==> config.mk <==
export PLATFORM = ihp-sg13g2
export DESIGN_NAME = pcileech_pcie_tlp_tx_arb
export DESIGN_NICKNAME = d
export VERILOG_FILES = /design/src/rtl/pcileech_pcie_tlp_tx_arb.sv
export SDC_FILE = /design/constraint.sdc
export NUM_CORES = 1
export LEC_CHECK = 0
export BUFFER_PORTS_ARGS = -buffer_cell sg13g2_buf_1
export CAP_MARGIN = 20
export CORE_MARGIN = 30
export CORE_UTILIZATION = 55
export DETAILED_ROUTE_END_ITERATION = 16
export GPL_TIMING_DRIVEN = 0
export PLACE_DENSITY_LB_ADDON = 0.15
export SLEW_MARGIN = 20
export SYNTH_ARGS = -nofsm -noshare
export SYNTH_HDL_FRONTEND = slang
export SYNTH_SLANG_ARGS = --single-unit
==> constraint.sdc <==
create_clock -name clk_pcie -period 1.9 [get_ports clk_pcie]
set_clock_uncertainty 0.05 [all_clocks]
set_input_delay 0.19 -clock clk_pcie [delete_from_list [all_inputs] [get_ports clk_pcie]]
set_output_delay 0.19 -clock clk_pcie [all_outputs]
set_load 0.02 [all_outputs]
==> src/rtl/pcileech_pcie_tlp_tx_arb.sv <==
// Round-robin TLP transmit arbiter feeding the PCIe core s_axis_tx port.
// One grant per packet; output registered through a 1-entry skid buffer.
module pcileech_pcie_tlp_tx_arb #(
    parameter  int NUM_CH     = 4,
    parameter  int DW         = 64,
    localparam int KW         = DW / 8,
    parameter  int BUF_AV_MIN = 2
) (
    input  logic                 clk_pcie,
    input  logic                 rst_n,
    input  logic                 link_up,
    input  logic [5:0]           tx_buf_av,
    input  logic [NUM_CH*DW-1:0] s_tdata,
    input  logic [NUM_CH*KW-1:0] s_tkeep,
    input  logic [NUM_CH-1:0]    s_tlast,
    input  logic [NUM_CH-1:0]    s_tvalid,
    output logic [NUM_CH-1:0]    s_tready,
    output logic [DW-1:0]        m_axis_tx_tdata,
    output logic [KW-1:0]        m_axis_tx_tkeep,
    output logic                 m_axis_tx_tlast,
    output logic                 m_axis_tx_tvalid,
    input  logic                 m_axis_tx_tready,
    output logic                 busy,
    output logic [2:0]           cur_ch,
    output logic [15:0]          drop_cnt
);

    typedef enum logic [1:0] {
        S_IDLE,
        S_XFER,
        S_FLUSH
    } state_t;

    state_t          r_state;
    state_t          w_state_nxt;
    logic [2:0]      r_cur_ch;
    logic [2:0]      r_last_grant;
    logic [15:0]     r_drop_cnt;

    logic [DW-1:0]   r_m_data;
    logic [KW-1:0]   r_m_keep;
    logic            r_m_last;
    logic            r_m_valid;
    logic [DW-1:0]   r_sk_data;
    logic [KW-1:0]   r_sk_keep;
    logic            r_sk_last;
    logic            r_sk_valid;

    logic [7:0]      w_vld8;
    logic [3:0]      w_idx;
    logic [2:0]      w_gnt_ch;
    logic            w_gnt_found;
    logic            w_gnt;
    logic [DW-1:0]   w_in_data;
    logic [KW-1:0]   w_in_keep;
    logic            w_in_last;
    logic            w_in_valid;
    logic            w_acc;
    logic            w_fl_acc;
    logic            w_pkt_end;
    logic            w_drop;
    logic            w_m_free;
    logic [NUM_CH-1:0] w_rdy;

    assign w_vld8 = 8'(s_tvalid);

    // Search starts one past the last granted channel, wrapping at NUM_CH.
    always_comb begin
        w_gnt_found = 1'b0;
        w_gnt_ch    = '0;
        w_idx       = '0;
        for (int i = 1; i <= NUM_CH; i++) begin
            w_idx = {1'b0, r_last_grant} + 4'(i);
            if (w_idx >= 4'(NUM_CH)) begin
                w_idx = w_idx - 4'(NUM_CH);
            end
            if (!w_gnt_found && w_vld8[w_idx[2:0]]) begin
                w_gnt_found = 1'b1;
                w_gnt_ch    = w_idx[2:0];
            end
        end
    end

    always_comb begin
        w_in_data  = '0;
        w_in_keep  = '0;
        w_in_last  = 1'b0;
        w_in_valid = 1'b0;
        for (int c = 0; c < NUM_CH; c++) begin
            if (r_cur_ch == 3'(c)) begin
                w_in_data  = s_tdata[c*DW +: DW];
                w_in_keep  = s_tkeep[c*KW +: KW];
                w_in_last  = s_tlast[c];
                w_in_valid = s_tvalid[c];
            end
        end
    end

    assign w_gnt = (r_state == S_IDLE) && link_up &&
                   (tx_buf_av >= 6'(BUF_AV_MIN)) && w_gnt_found;
    assign w_acc     = (r_state == S_XFER) && w_in_valid && !r_sk_valid;
    assign w_fl_acc  = (r_state == S_FLUSH) && w_in_valid;
    assign w_pkt_end = (w_acc || w_fl_acc) && w_in_last;
    assign w_drop    = w_pkt_end && ((r_state == S_FLUSH) || !link_up);
    assign w_m_free  = !r_m_valid || m_axis_tx_tready;

    always_ff @(posedge clk_pcie or negedge rst_n) begin
        if (!rst_n) begin
            r_state <= S_IDLE;
        end else begin
            r_state <= w_state_nxt;
        end
    end

    always_comb begin
        w_state_nxt = r_state;
        case (r_state)
            S_IDLE: begin
                if (w_gnt) w_state_nxt = S_XFER;
            end
            S_XFER: begin
                if (w_pkt_end) w_state_nxt = S_IDLE;
                else if (!link_up) w_state_nxt = S_FLUSH;
            end
            S_FLUSH: begin
                if (w_pkt_end) w_state_nxt = S_IDLE;
            end
            default: w_state_nxt = S_IDLE;
        endcase
    end

    // Ready never depends on m_axis_tx_tready: only on state and skid occupancy.
    always_comb begin
        w_rdy = '0;
        for (int c = 0; c < NUM_CH; c++) begin
            if (r_cur_ch == 3'(c)) begin
                w_rdy[c] = ((r_state == S_XFER) && !r_sk_valid) ||
                           (r_state == S_FLUSH);
            end
        end
    end

    assign s_tready = w_rdy;

    always_ff @(posedge clk_pcie or negedge rst_n) begin
        if (!rst_n) begin
            r_cur_ch     <= '0;
            r_last_grant <= 3'(NUM_CH - 1);
            r_drop_cnt   <= '0;
        end else begin
            if (w_gnt) r_cur_ch <= w_gnt_ch;
            if (w_pkt_end) r_last_grant <= r_cur_ch;
            if (w_drop && (r_drop_cnt != 16'hFFFF)) begin
                r_drop_cnt <= r_drop_cnt + 16'd1;
            end
        end
    end

    always_ff @(posedge clk_pcie or negedge rst_n) begin
        if (!rst_n) begin
            r_m_data   <= '0;
            r_m_keep   <= '0;
            r_m_last   <= 1'b0;
            r_m_valid  <= 1'b0;
            r_sk_data  <= '0;
            r_sk_keep  <= '0;
            r_sk_last  <= 1'b0;
            r_sk_valid <= 1'b0;
        end else if (!link_up) begin
            r_m_valid  <= 1'b0;
            r_sk_valid <= 1'b0;
        end else if (w_m_free) begin
            if (r_sk_valid) begin
                r_m_data   <= r_sk_data;
                r_m_keep   <= r_sk_keep;
                r_m_last   <= r_sk_last;
                r_m_valid  <= 1'b1;
                r_sk_valid <= 1'b0;
            end else if (w_acc) begin
                r_m_data  <= w_in_data;
                r_m_keep  <= w_in_keep;
                r_m_last  <= w_in_last;
                r_m_valid <= 1'b1;
            end else begin
                r_m_valid <= 1'b0;
            end
        end else if (w_acc) begin
            r_sk_data  <= w_in_data;
            r_sk_keep  <= w_in_keep;
            r_sk_last  <= w_in_last;
            r_sk_valid <= 1'b1;
        end
    end

    assign m_axis_tx_tdata  = r_m_data;
    assign m_axis_tx_tkeep  = r_m_keep;
    assign m_axis_tx_tlast  = r_m_last;
    assign m_axis_tx_tvalid = r_m_valid;
    assign busy     = (r_state != S_IDLE) || r_m_valid || r_sk_valid;
    assign cur_ch   = r_cur_ch;
    assign drop_cnt = r_drop_cnt;

endmodule
==> summary.txt <==
CTS buffer count = 49
fmax = 563 MHz
most frequent cell after synthesis = mux2_1
Tmin final = 1.78 ns
area grow syn2layout = 30.3%
initial antenna violation count = 0
final hold viol count = 0
largest net degree at the start of global routing = 17
Yosys top cell by area = dfrbpq_1
fin crit share = 0.935
Clock Sinks = 170
Finished Core Util = 0.722
Worst EP arrival = 1.54 ns
clk buf depth = 3
#FFs+latches synth = 170
switching power = 4.23 mW
RSZ-0062 raised after global routing = no
number of routed nets with antenna violations = 0
result of the run = finished, violations left
Startpoint Class = flop
vias in the first global route = 7762
Clk pwr share = 0.223
via count = 7079
yosys warns = 1
ranking of synthesized cells by area = dfrbpq_1 50%, mux2_1 24%, mux4_1 17%, buf_8 1.4%, buf_2 1.0%
# setup viols final = 0
Inserted Diodes = 0
Tot GR Track Use = 0.110
clk slew on worst S/H paths = 0.03 ns
Setup WS post-layout = 0.123 ns
GPL Wtd Cong = 0.618
worst slew pin tran = 0.501 ns
kind of critical path = flop to output pin
total gr overflow = 0
starting density of the core = 0.554
share of layout cells above drive strength 1 = 0.0849
Vias/cell = 6.13
P_leak = 706 nW
DR pass1 iterations = 4
Wirelength per Cell = 40.4 um
post-synthesis cell count = 620
Mean Syn Cell Area = 27.1 um2
synthesized cell area = 16800 um2
Post-Syn Nets = 926
pwr dens = 755 nW/um2
Post CTS Setup Buffer Count = 0
DRC viols = 0
I/O pin count = 404
Comb pwr share = 0.349
switching part of the total = 0.256
setup TNS = 0 ns
VDD IR max = 7.43 mV
Final #Nets = 1452
CTS tree = built
Worst Setup End Kind = output pin
Die X = 235 um
worst slack, placed = -0.145 ns
placed cell count = 1093
Post-synth top flop = dfrbpq_1
Internal Power = 12.3 mW
Non-Filler Instances = 1154
violated checks = fanout limit
Tot Pwr = 16.5 mW
required time worst endpoint = 1.66 ns
CTS root buf = buf_8
Reg power frac = 0.427
Die Y = 235 um
CP max FO = 8
Max-Cap Viols = 0
Well-Tap Cells = 0
max-fanout violation count = 1
Initial DRC Count = 432
fin. max-slew vios = 0
core area = 30300 um2
DRT Wirelength = 46600 um
H-tree depth = 5
register area share after synthesis = 0.496
Yosys top cell area share = 0.496
Skew-Pair Late Insertion Delay = 0.37 ns
Worst Hold Class = primary input to flop
# port buffers = 401
die area = 55100 um2
Slew headroom = 0.800
Row Count = 46
Detailed Place HPWL = 39300 um
top cell types by occurrence after synthesis = 223 x mux2_1, 170 x dfrbpq_1, 74 x mux4_1
post-synthesis cell type count = 33
Worst R2R Setup Slack = 0.15 ns
first-pass GRT wire length = 65700 um
per-stage QoR:
stage / hold WS, ns / instance area, um2
2_1_floorplan: 0.219 / 16800
3_3_place_gp: 0.235 / 19700
3_5_place_dp: 0.234 / 20200
4_1_cts: 0.00631 / 21800
5_1_grt: 0.00805 / 21900
6_report: 0.0281 / 21900
critical path: stages, from the launching register on:
cell and delay [ns]:
dfrbpq_1 0.18, buf_4 0.13, buf_4 0.13, buf_4 0.17, buf_2 0.12, buf_4 0.14
and3_1 0.14, buf_1 0.14
worst paths after layout:
path                               from  cells past startpoint                 end
hold reg to reg            drop_cnt[11]                      1        drop_cnt[11]
setup / recovery              cur_ch[1]                      7         s_tready[3]
min in group asynchronous         rst_n                      3       r_sk_data[20]
hold / removal                  link_up                      3          r_state[0]
setup reg to reg              cur_ch[0]                     10  m_axis_tx_tkeep[6]
max in group asynchronous         rst_n                      6  m_axis_tx_tdata[1]
routing by layer:
metal / global-route usage / vias to the layer above / wire, um
Metal1: - / 3646 / -
Metal2: 0.274 / 3334 / 24800
Metal3: 0.177 / 99 / 21000
Metal4: 0.00119 / 0 / 800
Metal5: 0 / - / 0
power by group through the flow:
stage | registers, mW | logic [mW] | clock network [mW]
final | 7.06 | 5.77 | 3.69
after global routing | 7.16 | 6.18 | 3.87
after CTS | 7.07 | 5.79 | 3.71
after detailed placement | 7.09 | 5.75 | 0
after global placement | 7.13 | 5.52 | 0
after floorplan | 7.47 | 3.61 | 0
layout by cell type (no fill, tap or decap), types with 6 or more instances in the layout:
cell	instances
buf_1	475
buf_16	16
buf_2	28
buf_4	7
buf_8	44
dfrbpq_1	170
inv_1	19
mux2_1	223
mux4_1	74
nand2_1	12
nand2b_1	6
nand4_1	9
nor2_1	8
nor3_1	6
o21ai_1	8
xnor2_1	10
layout make-up:
| class | count | area [um2] |
|---|---|---|
| fill | 1252 | 8410 |
| tie | 1 | 7.26 |
| sequential | 170 | 8330 |
| buffer | 48 | 575 |
| inverter | 9 | 49.0 |
| clock inverter | 10 | 54.4 |
| multi-input combinational | 392 | 7850 |
| timing repair buffer | 475 | 3520 |
| clock buffer | 49 | 1500 |
kinds of logic after synthesis:
logic type	after synthesis	share of synthesized area
buf+inv	57	0.0367
other cells	1	0.000432
flops	170	0.496
compound gates	15	0.00875
xor+xnor	13	0.0112
simple gates	67	0.0383
mux	297	0.409
flip-flops by register name, summed over array words and instances, names as in the netlist:
signal            count
r_sk_keep             8
r_state               2
r_sk_last             1
r_sk_data            64
r_last_grant          2
drop_cnt             16
m_axis_tx_tkeep       8
m_axis_tx_tlast       1
m_axis_tx_tdata      64
m_axis_tx_tvalid      1
r_sk_valid            1
cur_ch                2
timing repair:
item | 4_1_cts | 5_1_grt
hold buffers | 2 | 0
setup endpoints to repair | 66 | 59
endpoints found under the hold margin | 1 | 0
gates resized for setup | 9 | 11
(Power assumes the default switching activity.)
